## src/rtl/lcd_pkg.sv

```systemverilog
// ----------------------------------------------------------------------------
// lcd_pkg
// Shared definitions for the LCD pixel path: reader FSM state encoding, word
// and pixel widths, and the helper that picks one RGB565 half out of a
// 32-bit FIFO word.
// No ports (package).
// ----------------------------------------------------------------------------
package lcd_pkg;

    localparam int PIXEL_W = 16;
    localparam int WORD_W  = 32;

    typedef enum logic [1:0] {
        IDLE = 2'd0,  // nothing held
        WAIT = 2'd1,  // read in flight, no word held
        PIX0 = 2'd2,  // first half of cur on the output
        PIX1 = 2'd3   // second half of cur on the output
    } state_t;

    // Returns the half of 'word' emitted in the first (second = 0) or second
    // (second = 1) pixel slot. low_first selects which half leads.
    function automatic logic [PIXEL_W-1:0] pixel_half(
        input logic [WORD_W-1:0] word,
        input logic              second,
        input logic              low_first
    );
        return (second ^ low_first) ? word[PIXEL_W-1:0] : word[WORD_W-1:PIXEL_W];
    endfunction

endpackage

```

## src/rtl/read_latency_tracker.sv

```systemverilog
// ----------------------------------------------------------------------------
// read_latency_tracker
// Follows each FIFO read strobe through the FIFO's read latency so the reader
// knows when i_fifoData carries the requested word and whether a read is
// still outstanding.
//
// Ports:
//   i_clock       in  1  system clock, rising edge
//   i_reset       in  1  asynchronous active-high reset
//   read_issued   in  1  registered read strobe as seen by the FIFO
//   dataArrive    out 1  i_fifoData holds the requested word this cycle
//   inflight_any  out 1  a read is outstanding that does not complete this
//                        cycle (the strobe itself or an earlier stage)
// ----------------------------------------------------------------------------
module read_latency_tracker #(
    parameter int READ_LATENCY = 1
) (
    input  logic i_clock,
    input  logic i_reset,
    input  logic read_issued,
    output logic dataArrive,
    output logic inflight_any
);

    // inflight[k] set: the strobe was high k+1 cycles ago.
    logic [READ_LATENCY-1:0] inflight;

    // NOTE: the stages are cleared on reset rather than left to power up
    // unknown; a read pending at reset must never look like returning data.
    always_ff @(posedge i_clock or posedge i_reset) begin
        if (i_reset) begin
            inflight <= '0;
        end else begin
            // NOTE: non-blocking assignments let every stage sample the
            // previous stage's old value, giving a true shift register.
            inflight[0] <= read_issued;
            for (int i = 1; i < READ_LATENCY; i++) begin
                inflight[i] <= inflight[i-1];
            end
        end
    end

    assign dataArrive = inflight[READ_LATENCY-1];

    // The completing stage is excluded so a follow-up read can be decided in
    // the arrival cycle; that is what keeps a latency-1 stream gap-free.
    always_comb begin
        inflight_any = read_issued;
        for (int i = 0; i < READ_LATENCY - 1; i++) begin
            inflight_any = inflight_any | inflight[i];
        end
    end

endmodule

```

## src/rtl/fifo_pixel_reader.sv

```systemverilog
// ----------------------------------------------------------------------------
// fifo_pixel_reader
// Drains 32-bit words from a fifo_32 read port and emits each as two RGB565
// pixels on a valid/ready handshake. A one-word prefetch register (nxt) hides
// the FIFO read latency so the pixel stream stays gap-free while data lasts.
//
// Parameters:
//   READ_LATENCY  cycles from o_fifoRead to valid i_fifoData (1..3)
//   LOW_FIRST     1: bits [15:0] first, 0: bits [31:16] first
//
// Ports:
//   i_clock          in  1   system clock, rising edge
//   i_reset          in  1   asynchronous active-high reset
//   i_fifoEmpty      in  1   FIFO empty flag
//   i_fifoData       in  32  FIFO read data
//   o_fifoRead       out 1   single-cycle registered read strobe
//   o_pixelData      out 16  current pixel
//   o_pixelValid     out 1   o_pixelData valid
//   i_pixelReady     in  1   consumer takes the pixel this cycle
//   o_busy           out 1   a word is held, prefetched or in flight
//   o_underrun       out 1   sticky underrun flag     (macro build only)
//   i_clearUnderrun  in  1   clears o_underrun        (macro build only)
//
// Build option: define FIFO_PIXEL_READER_UNDERRUN_EN to add the underrun
// flag and its clear input. Pixel behaviour is the same in both builds.
// ----------------------------------------------------------------------------
module fifo_pixel_reader
    import lcd_pkg::*;
#(
    parameter int READ_LATENCY = 1,
    parameter int LOW_FIRST    = 1
) (
    input  logic               i_clock,
    input  logic               i_reset,
    input  logic               i_fifoEmpty,
    input  logic [WORD_W-1:0]  i_fifoData,
    output logic               o_fifoRead,
    output logic [PIXEL_W-1:0] o_pixelData,
    output logic               o_pixelValid,
    input  logic               i_pixelReady,
`ifdef FIFO_PIXEL_READER_UNDERRUN_EN
    output logic               o_underrun,
    input  logic               i_clearUnderrun,
`endif
    output logic               o_busy
);

    localparam logic LOW_FIRST_B = (LOW_FIRST != 0);

    state_t              state;
    state_t              state_d;
    logic [WORD_W-1:0]   cur;
    logic [WORD_W-1:0]   cur_d;
    logic [WORD_W-1:0]   nxt;
    logic [WORD_W-1:0]   nxt_d;
    logic                nxt_valid;
    logic                nxt_valid_d;
    logic [PIXEL_W-1:0]  pixel_d;

    logic                accept;
    logic                issue;
    logic                load_cur;
    logic                load_nxt;
    logic                data_arrive;
    logic                inflight_any;

    read_latency_tracker #(
        .READ_LATENCY (READ_LATENCY)
    ) u_tracker (
        .i_clock      (i_clock),
        .i_reset      (i_reset),
        .read_issued  (o_fifoRead),
        .dataArrive   (data_arrive),
        .inflight_any (inflight_any)
    );

    assign accept = o_pixelValid && i_pixelReady;

    // Returning data goes to nxt unless it is consumed straight into cur:
    // in WAIT, or when the second pixel is taken with nothing prefetched.
    // Only one read is ever outstanding and it is only issued with nxt empty,
    // so an arrival never meets a full nxt.
    assign load_nxt = data_arrive &&
                      ((state == PIX0) || ((state == PIX1) && !accept));

    // A read may be decided in the arrival cycle of the previous one, but not
    // when that arrival is filling nxt: the new word would have nowhere to go.
    assign issue = !i_fifoEmpty && !inflight_any && !nxt_valid && !load_nxt;

    // Next-state, word registers and prefetch flag.
    always_comb begin
        // NOTE: every signal gets its default before the case so no path
        // leaves one unassigned; that is what keeps this block latch-free.
        state_d     = state;
        cur_d       = cur;
        nxt_d       = nxt;
        nxt_valid_d = nxt_valid;
        load_cur    = 1'b0;

        case (state)
            IDLE: begin
                if (issue) begin
                    state_d = WAIT;
                end
            end
            WAIT: begin
                if (data_arrive) begin
                    cur_d    = i_fifoData;
                    load_cur = 1'b1;
                    state_d  = PIX0;
                end
            end
            PIX0: begin
                if (accept) begin
                    state_d = PIX1;
                end
            end
            PIX1: begin
                if (accept) begin
                    if (nxt_valid) begin
                        cur_d       = nxt;
                        nxt_valid_d = 1'b0;
                        state_d     = PIX0;
                    end else if (data_arrive) begin
                        cur_d    = i_fifoData;
                        load_cur = 1'b1;
                        state_d  = PIX0;
                    end else if (inflight_any) begin
                        state_d = WAIT;
                    end else begin
                        state_d = IDLE;
                    end
                end
            end
            default: state_d = IDLE;
        endcase

        if (load_nxt) begin
            nxt_d       = i_fifoData;
            nxt_valid_d = 1'b1;
        end
    end

    // The pixel register is loaded from the next state and next cur, so it
    // always matches o_pixelValid and holds while the consumer stalls.
    always_comb begin
        pixel_d = '0;
        case (state_d)
            PIX0:    pixel_d = pixel_half(cur_d, 1'b0, LOW_FIRST_B);
            PIX1:    pixel_d = pixel_half(cur_d, 1'b1, LOW_FIRST_B);
            default: pixel_d = '0;
        endcase
    end

    always_ff @(posedge i_clock or posedge i_reset) begin
        if (i_reset) begin
            state       <= IDLE;
            cur         <= '0;
            nxt         <= '0;
            nxt_valid   <= 1'b0;
            o_fifoRead  <= 1'b0;
            o_pixelData <= '0;
        end else begin
            state       <= state_d;
            cur         <= cur_d;
            nxt         <= nxt_d;
            nxt_valid   <= nxt_valid_d;
            o_fifoRead  <= issue;
            o_pixelData <= pixel_d;
        end
    end

    assign o_pixelValid = (state == PIX0) || (state == PIX1);
    assign o_busy       = (state != IDLE) || nxt_valid || inflight_any;

`ifdef FIFO_PIXEL_READER_UNDERRUN_EN
    // Underrun only counts once the first word has been delivered, so the
    // start-up wait for data never raises the flag. Set beats clear.
    logic started;

    always_ff @(posedge i_clock or posedge i_reset) begin
        if (i_reset) begin
            started    <= 1'b0;
            o_underrun <= 1'b0;
        end else begin
            if (load_cur) begin
                started <= 1'b1;
            end
            if (started && i_pixelReady && !o_pixelValid) begin
                o_underrun <= 1'b1;
            end else if (i_clearUnderrun) begin
                o_underrun <= 1'b0;
            end
        end
    end
`endif

endmodule

```

## config.mk

```make
export PLATFORM = ihp-sg13g2
export DESIGN_NAME = fifo_pixel_reader
export DESIGN_NICKNAME = d
export VERILOG_FILES = /design/src/rtl/lcd_pkg.sv /design/src/rtl/read_latency_tracker.sv /design/src/rtl/fifo_pixel_reader.sv
export SDC_FILE = /design/constraint.sdc
export NUM_CORES = 1
export LEC_CHECK = 0
export BUFFER_PORTS_ARGS = -buffer_cell sg13g2_buf_2
export CORE_MARGIN = 18
export CORE_UTILIZATION = 45
export CTS_BUF_LIST = sg13g2_buf_16
export CTS_CLUSTER_SIZE = 8
export DETAILED_ROUTE_END_ITERATION = 16
export PLACE_DENSITY = 0.62
export SKIP_CTS_REPAIR_TIMING = 1
export SYNTH_ARGS = -nofsm -noshare
export SYNTH_HDL_FRONTEND = slang
export SYNTH_SLANG_ARGS = --single-unit
```

## constraint.sdc

```tcl
create_clock -name i_clock -period 2.3 [get_ports i_clock]
set_input_delay 0.23 -clock i_clock [delete_from_list [all_inputs] [get_ports i_clock]]
set_output_delay 0.23 -clock i_clock [all_outputs]
set_load 0.02 [all_outputs]
```

==> impl_metrics.tcl, run 1 <==
set metrics [dict create \
    cp_data_arrival_time_ns 1.66 \
    final_nets 646 \
    ios 55 \
    reg2reg_depth 7 \
    dp_hpwl_um 14500 \
    cap_violations 0 \
    synthToLayoutAreaGrowth_pct 12.5 \
    ant_nets 0 \
    maxSlewViolCount 0 \
    yosys.area_share.simple 0.203 \
    required_ns 2.38 \
    synth.top_cell.area_share 0.459 \
    crit_type "reg -> reg" \
    drive_gt1_frac 0.139 \
    core_sq_um 19800 \
    via_per_inst 6.67 \
    num_vias 4128 \
    synthTopCellsByArea "dfrbpq_1 46%, mux2_1 12%, o21ai_1 8.4%" \
    grt_pass1_vias 4244 \
    cts_max_level 4 \
    hold_path_class "in -> reg" \
    synth_top_area_cell "dfrbpq_1" \
    r2r_slack_ns 0.73 \
    multiInputGateArea_sq_um 4090 \
    power.leakage_uw 0.659 \
    crit_fanout 8 \
    grt_pass1_wl_um 29500 \
    skew_ns 0.0163 \
    critPathLaunchType "flop" \
    cts_root_buf "buf_16" \
    syn_nets 547 \
    rsz0062_at_grt "false" \
    synthCells 511 \
    fin_crit_ns 1.57 \
    cellInternalPower_uw 3140 \
    die_w_um 178 \
    r2r_start "state[1]" \
    drc_errors 0 \
    swShare 0.155 \
    antenna_cells 0 \
    die_area_sq_um 31700 \
    synth-xor-area-share 0.00160 \
    io_buffers 54 \
    place_congestion 0.472 \
    synthMuxAreaShare 0.122 \
    synth.distinct_cells 29 \
    tightest_slew_ns 0.386 \
    rows 37 \
    ir_drop_v 0.0106 \
    taps 0 \
    ys.flop_type "dfrbpq_1" \
    violations "max-fanout violations" \
    synth_comb_area_leader "simple AND/OR/NAND/NOR gates" \
    min_from "i_fifoEmpty" \
    cpPeakStageDelay_ns 0.33 \
    drv_fanout 1 \
    insertion_delay_ns 0.22 \
    timing.rr.end "state[0]" \
    wire_per_inst_um 30.7 \
    synth.most_common_cell "dfrbpq_1" \
    clockBufferDepth 2 \
    start_util 0.458 \
    pwr-share-clk 0.426 \
    synth-compound-area-share 0.124 \
    p_seq_frac 0.543 \
    setup-violations-final 0 \
    clock-sinks 85 \
    fp.dieH_um 178 \
    combPwrFrac 0.032 \
    outcome "finished with violations" \
    clkSlewWorstSetupHoldPaths_ns 0.03 \
    finalHoldViolCount 0 \
    seq_area_sq_um 4160 \
    cts_tree "done" \
    cts_buffers 17 \
    ys_seq_elements 85 \
    grt_max_degree 17 \
    grt_usage 0.0829 \
    hold_path_end "o_fifoRead" \
    ys_warn_count 1 \
    wl_um 19000 \
    first_iter_violations 258 \
    overflow 0 \
    synthesis.area_sq_um 9080 \
    finalSetupTns_ns 0 \
    max_freq_mhz 635 \
    fillers 1129 \
    p_per_area_nw_per_um2 364 \
    p_sw_uw 575 \
    antenna_found_initial 0 \
    period_share 0.684 \
    relSlewSlack 0.846 \
    cpMaxStageDelayCell "a21oi_1" \
    worst_hold_slack_ns 0.143 \
    synth_commonest_cells "85 x dfrbpq_1, 84 x o21ai_1, 61 x mux2_1" \
    crit_chain "buf_1 > nand2_1 > a21oi_1 > buf_1 > nor4_2 > o21ai_1 > o21ai_1" \
    whs_path_depth 2 \
    dr.pass1.iters 4 \
    syn_avg_cell_area_sq_um 17.8 \
    endpoint_kind "flop" \
    ys_seq_area_frac 0.459 \
]
==> cells in the final DEF, fill, tap and decap left out, drive strengths merged <==
master	synthesis	layout
or4	1	1
nor3	13	13
nor2	29	29
nor4	17	17
xor2	1	1
buf	45	142
and3	16	16
a22oi	1	1
inv	20	31
dfrbpq	85	85
nor2b	52	52
a221oi	20	20
o21ai	84	84
nand2	20	20
nand3b	17	17
a21oi	6	6
nand3	1	1
and2	20	20
nand2b	1	1
mux2	61	61
a21o	1	1
==> sequential cells by signal, summed over array words and instances (netlist names) <==
signal,cells
state,2
o_pixelData,16
nxt,32
nxt_valid,1
u_tracker.dataArrive,1
cur,32
o_fifoRead,1
==> layout make-up <==
class                   count  share of cell area
clock buffers              17              0.0755
multi-input cells         361               0.401
repair buffers            125              0.0993
flip-flops and latches     85               0.408
inverters                  20              0.0108
clock inverters            11             0.00586
==> worst max-delay path by stage <==
stage / from / endpoint / slack [ns] / cells after the start
floorplan: i_reset / cur[0] / 0.39 / 1
global placement: state[1] / state[0] / 0.77 / 7
detailed placement: i_pixelReady / o_pixelData[7] / 0.75 / 8
CTS: u_tracker.dataArrive / o_pixelData[0] / 0.73 / 8
global route: state[1] / state[0] / 0.55 / 7
finish: state[1] / state[0] / 0.73 / 7
==> layer usage <==
layer   vias to the layer above  wire (um)  GRT usage
Metal5                        -          0          0
Metal1                     2071          -          -
Metal2                     1898       9630      0.207
Metal4                        0        948    0.00258
Metal3                      159       8420      0.131
==> through the flow <==
stage,setup WS (ns),area [sq um],power (uW),utilization,cells
final,0.726,10200,3710,0.516,619
after global placement,0.767,9380,2140,0.474,591
after floorplan,0.391,9080,2100,-,511
after CTS,0.729,10200,3730,0.516,619
after global routing,0.547,10200,3810,0.516,619
after detailed placement,0.752,9380,2150,0.474,591
==> worst max-delay path, delay by kind of cell, from the launching register on <==
family / cells / cell delay (ns)
buffers and inverters: 2 / 0.49
DFF: 1 / 0.23
and+or+nand+nor: 2 / 0.19
AOI/OAI and AO/OA: 3 / 0.51
==> power groups by stage <==
stage	registers [uW]	logic [uW]	clock network [uW]
final	2020	117	1580
after global routing	2020	130	1660
after CTS	2020	117	1600
after detailed placement	2030	116	0
after global placement	2030	114	0
after floorplan	2030	68.4	0
==> cells by family (layout without fill, tap and decap cells) <==
family / after synthesis / after routing
AND/OR/NAND/NOR: 187 / 187
buffers and inverters: 65 / 173
multiplexers: 61 / 61
flip-flops: 85 / 85
AO/OA/AOI/OAI: 112 / 112
XOR/XNOR: 1 / 1
No activity file was read; power rests on OpenSTA's default activity.
==> run 2: changes to the inputs <==
clock period = 1.6 ns   (was 2.3 ns; I/O delays follow)
==> run 2 against run 1 <==
  * The run still ends with max-fanout violations unresolved
  * Total power grew 44%
  * Clock-buffer cell count is the same
  * Hold slack got worse by 0.044 ns
  * Critical endpoint is now nxt[2]
  * Largest power group unchanged
==> impl_metrics.tcl, run 2 (synthesis results as in run 1) <==
set metrics [dict create \
    outcome "finished with violations" \
    violations "max-fanout violations" \
    cp_data_arrival_time_ns 1.51 \
    max_freq_mhz 703 \
    cellInternalPower_uw 4510 \
    drive_gt1_frac 0.150 \
    grt_usage 0.0863 \
    timing.rr.end "nxt[2]" \
    cts_tree "done" \
    crit_fanout 8 \
    r2r_slack_ns 0.18 \
    cts_buffers 17 \
    ant_nets 0 \
    critPathLaunchType "flop" \
    die_area_sq_um 31700 \
    timing.critical_path.mode_cell "buf_1" \
    final_nets 659 \
    period_share 0.889 \
    finalSetupTns_ns 0 \
    via_per_inst 6.55 \
    placed_cell_area_sq_um 9500 \
    taps 0 \
    place_ws_ns 0.189 \
    num_vias 4138 \
    grt_max_degree 17 \
    drc_errors 0 \
    place_congestion 0.494 \
    grt_pass1_vias 4362 \
    cpMaxStageDelayCell "dfrbpq_1" \
    maxSlewViolCount 0 \
    min_from "i_fifoEmpty" \
    hold_path_end "o_fifoRead" \
    p_per_area_nw_per_um2 514 \
    tightest_slew_ns 0.322 \
    finalHoldViolCount 0 \
    worst_slack_ns 0.178 \
    wire_per_inst_um 31.1 \
    final_cell_mix "85 x dfrbpq_1, 84 x o21ai_1, 71 x buf_1" \
    core_sq_um 19800 \
    ios 55 \
    required_ns 1.69 \
    crit_chain "buf_1 > nand2_1 > a21oi_1 > buf_8 > buf_1 > mux2_1" \
    wl_um 19600 \
    fin_crit_ns 1.42 \
    hold_path_class "in -> reg" \
    clockBufferDepth 2 \
    synthToLayoutAreaGrowth_pct 14.1 \
    fin_util 0.523 \
    antenna_found_initial 0 \
    die_w_um 178 \
    cts_max_level 4 \
    relSlewSlack 0.872 \
    combPwrFrac 0.032 \
    insertion_delay_ns 0.22 \
    first_iter_violations 255 \
    pwr-share-clk 0.424 \
    antenna_cells 0 \
    grt_pass1_wl_um 30500 \
    startpoint "u_tracker.dataArrive" \
    clock-sinks 85 \
    p_sw_uw 816 \
    crit_type "reg -> reg" \
    p_seq_frac 0.544 \
    start_util 0.458 \
    top_regs "cur (32), nxt (32), o_pixelData (16)" \
    io_buffers 54 \
    ir_drop_v 0.00757 \
    power.leakage_uw 0.650 \
    overflow 0 \
    cpPeakStageDelay_ns 0.23 \
    rsz0062_at_grt "false" \
    clkSlewWorstSetupHoldPaths_ns 0.02 \
    fp.dieH_um 178 \
    swShare 0.153 \
    skew_ns 0.0138 \
    cts_root_buf "buf_16" \
    setup-violations-final 0 \
    whs_path_depth 2 \
    layout_commonest_cell "dfrbpq_1" \
    endpoint_kind "flop" \
    reg2reg_depth 6 \
    cap_violations 0 \
    dp_hpwl_um 15300 \
    dr.pass1.iters 4 \
    r2r_start "u_tracker.dataArrive" \
    rows 37 \
    drv_fanout 1 \
    design_area_sq_um 10400 \
]
run 2: changes by cell type in the layout (fill, tap and decap cells not counted):
cell   previous run  this run
buf_1            66        71
buf_2            59        63
buf_4             0         2
buf_8             0         2
inv_1            30        29
inv_2             1         2
run 2: power groups by stage:
stage,Sequential (uW),Clock (uW),Combinational [uW]
CTS,2900,2290,173
floorplan,2920,0,98.4
finish,2900,2260,173
global route,2900,2370,190
detailed placement,2920,0,172
global placement,2920,0,168
run 2: through the flow:
step	power, uW	cells	hold slack (ns)
final	5330	632	0.0987
after global routing	5460	632	0.0921
after CTS	5360	629	0.0813
after detailed placement	3090	601	0.281
after global placement	3090	601	0.280
after floorplan	3010	511	0.222
run 2: layer usage:
metal	global-route usage	up-vias	routed length, um
Metal1	-	2100	-
Metal5	0	-	0
Metal2	0.208	1897	9890
Metal4	0.00429	0	813
Metal3	0.141	141	8930
run 2: how the worst max path moves through the flow:
stage | depth (start not counted) | slack (ns) | endpoint
floorplan | 1 | 0.49 | cur[0]
global placement | 6 | 0.17 | o_pixelData[9]
detailed placement | 6 | 0.19 | o_pixelData[9]
CTS | 6 | 0.17 | o_pixelData[9]
global route | 6 | 0.02 | o_pixelData[7]
finish | 6 | 0.18 | nxt[2]
run 2: worst max-delay path, delay by kind of cell (launching register included):
kind / cells / cell delay (ns)
mux: 1 / 0.21
buf+inv: 3 / 0.57
simple gates: 1 / 0.13
flops: 1 / 0.23
compound gates: 1 / 0.15
run 2: area by class of cell:
class                   instances  area [sq um]
fillers                      1131          9440
clock inverters                11          59.9
inverters                      20           112
clock buffers                  17           771
repair buffers                138          1160
flip-flops and latches         85          4160
multi-input cells             361          4090
==> run 3: changes to the inputs <==
PLACE_DENSITY = default   (was 0.62)
==> run 3 against run 2 <==
  * The flow still finishes with violations (max-fanout violations)
  * Non-clock buffer count fell by 3
  * Clock-buffer cell count did not move
  * Worst setup slack improved by 0.014 ns
  * Clock skew fell by 0.0015 ns
  * Clock power barely moved
  * Via count rose by 0.46%
  * Total power fell by 0.19%
  * Critical path type unchanged
  * Critical endpoint is now o_pixelData[12]
  * Largest power group unchanged
==> impl_metrics.tcl, run 3 (synthesis results as in run 1) <==
set metrics [dict create \
    outcome "finished with violations" \
    violations "max-fanout violations" \
    top_regs "cur (32), nxt (32), o_pixelData (16)" \
    relSlewSlack 0.884 \
    clock-sinks 85 \
    wire_per_inst_um 30.2 \
    first_iter_violations 247 \
    rsz0062_at_grt "false" \
    fillers 1102 \
    max_freq_mhz 710 \
    tightest_slew_ns 0.290 \
    swShare 0.151 \
    ir_drop_v 0.0146 \
    clkSlewWorstSetupHoldPaths_ns 0.03 \
    crit_chain "buf_2 > nor2_2 > buf_1 > a221oi_1 > o21ai_1 > nand2_1 > o21ai_1" \
    dp_hpwl_um 14700 \
    cpMaxStageDelayCell "dfrbpq_1" \
    place_inst 601 \
    timing.critical_path.mode_cell "o21ai_1" \
    place_congestion 0.495 \
    antenna_cells 0 \
    via_per_inst 6.61 \
    setup-violations-final 0 \
    cpPeakStageDelay_ns 0.23 \
    fin_crit_ns 1.41 \
    clockBufferDepth 2 \
    cts_max_level 4 \
    layout_commonest_cell "dfrbpq_1" \
    io_buffers 54 \
    wl_um 19000 \
    endpoint_kind "flop" \
    antenna_found_initial 0 \
    pwr-share-clk 0.423 \
    p_sw_uw 806 \
    overflow 0 \
    die_area_sq_um 31700 \
    fp.dieH_um 178 \
    maxSlewViolCount 0 \
    crit_type "reg -> reg" \
    grt_usage 0.0825 \
    insertion_delay_ns 0.22 \
    crit_fanout 8 \
    final_cell_mix "85 x dfrbpq_1, 84 x o21ai_1, 67 x buf_2, 67 x buf_1, 61 x mux2_1" \
    fin_util 0.521 \
    final_nets 656 \
    design_area_sq_um 10300 \
    cap_violations 0 \
    num_vias 4157 \
    p_seq_frac 0.545 \
    placed_cell_area_sq_um 9490 \
    power.leakage_uw 0.659 \
    cp_data_arrival_time_ns 1.49 \
    grt_pass1_wl_um 29400 \
    synthToLayoutAreaGrowth_pct 13.6 \
    layout.cells.non_filler 629 \
    start_util 0.458 \
    core_sq_um 19800 \
    drc_errors 0 \
    taps 0 \
    finalHoldViolCount 0 \
    finalSetupTns_ns 0 \
    drive_gt1_frac 0.153 \
    required_ns 1.68 \
    ant_nets 0 \
    ios 55 \
    skew_ns 0.0123 \
    critPathLaunchType "flop" \
    period_share 0.880 \
    grt_max_degree 17 \
    cts_buffers 17 \
    cts_root_buf "buf_16" \
    dr.pass1.iters 4 \
    combPwrFrac 0.032 \
    hold_path_class "in -> reg" \
    die_w_um 178 \
    rows 37 \
    drv_fanout 1 \
    cts_tree "done" \
    cellInternalPower_uw 4510 \
    p_per_area_nw_per_um2 516 \
    grt_pass1_vias 4330 \
]
-- run 3: changes by cell type in the layout (fill, tap and decap cells not counted), sizes merged --
cell,before,now
buf,155,152
-- run 3: worst paths after layout --
check	start	end	slack, ns	cells past startpoint
max reg2reg	state[1]	o_pixelData[12]	0.19	7
min	i_fifoEmpty	o_fifoRead	0.08	2
min in group asynchronous	i_reset	cur[29]	0.20	2
max in group asynchronous	i_reset	cur[19]	0.87	4
min reg2reg	o_fifoRead	u_tracker.dataArrive	0.27	0
max	state[1]	o_pixelData[12]	0.19	7
-- run 3: final cells by class --
cell class / instances / area (sq um) / share of cell area
sequential: 85 / 4160 / 0.404
multi-input combinational: 361 / 4090 / 0.397
inverter: 20 / 112 / 0.0109
timing repair buffer: 135 / 1120 / 0.108
clock inverter: 11 / 59.9 / 0.00580
clock buffer: 17 / 771 / 0.0747
-- run 3: critical path, delay by kind of cell, from the launching register on --
kind,cells,cell delay [ns]
AO/OA/AOI/OAI,3,0.33
buffers and inverters,2,0.38
AND/OR/NAND/NOR,2,0.34
flip-flops,1,0.23
-- run 3: stage by stage --
stage | hold WS (ns) | worst slack (ns) | power [uW]
3_5_place_dp | 0.262 | 0.214 | 3090
4_1_cts | 0.0600 | 0.197 | 5350
5_1_grt | 0.0633 | 0.0756 | 5440
6_report | 0.0836 | 0.191 | 5320
2_1_floorplan | 0.222 | 0.491 | 3010
3_3_place_gp | 0.268 | 0.228 | 3090
-- run 3: per-layer routing --
layer | GRT usage | vias up | wire length, um
Metal1 | - | 2089 | -
Metal4 | 0.00258 | 0 | 687
Metal3 | 0.135 | 120 | 8710
Metal2 | 0.200 | 1948 | 9610
Metal5 | 0 | - | 0
-- run 3: power by group through the flow --
stage	Combinational (uW)	Sequential (uW)	Clock, uW
floorplan	98.4	2920	0
global placement	166	2920	0
detailed placement	170	2920	0
CTS	171	2900	2280
global route	188	2900	2350
finish	171	2900	2250
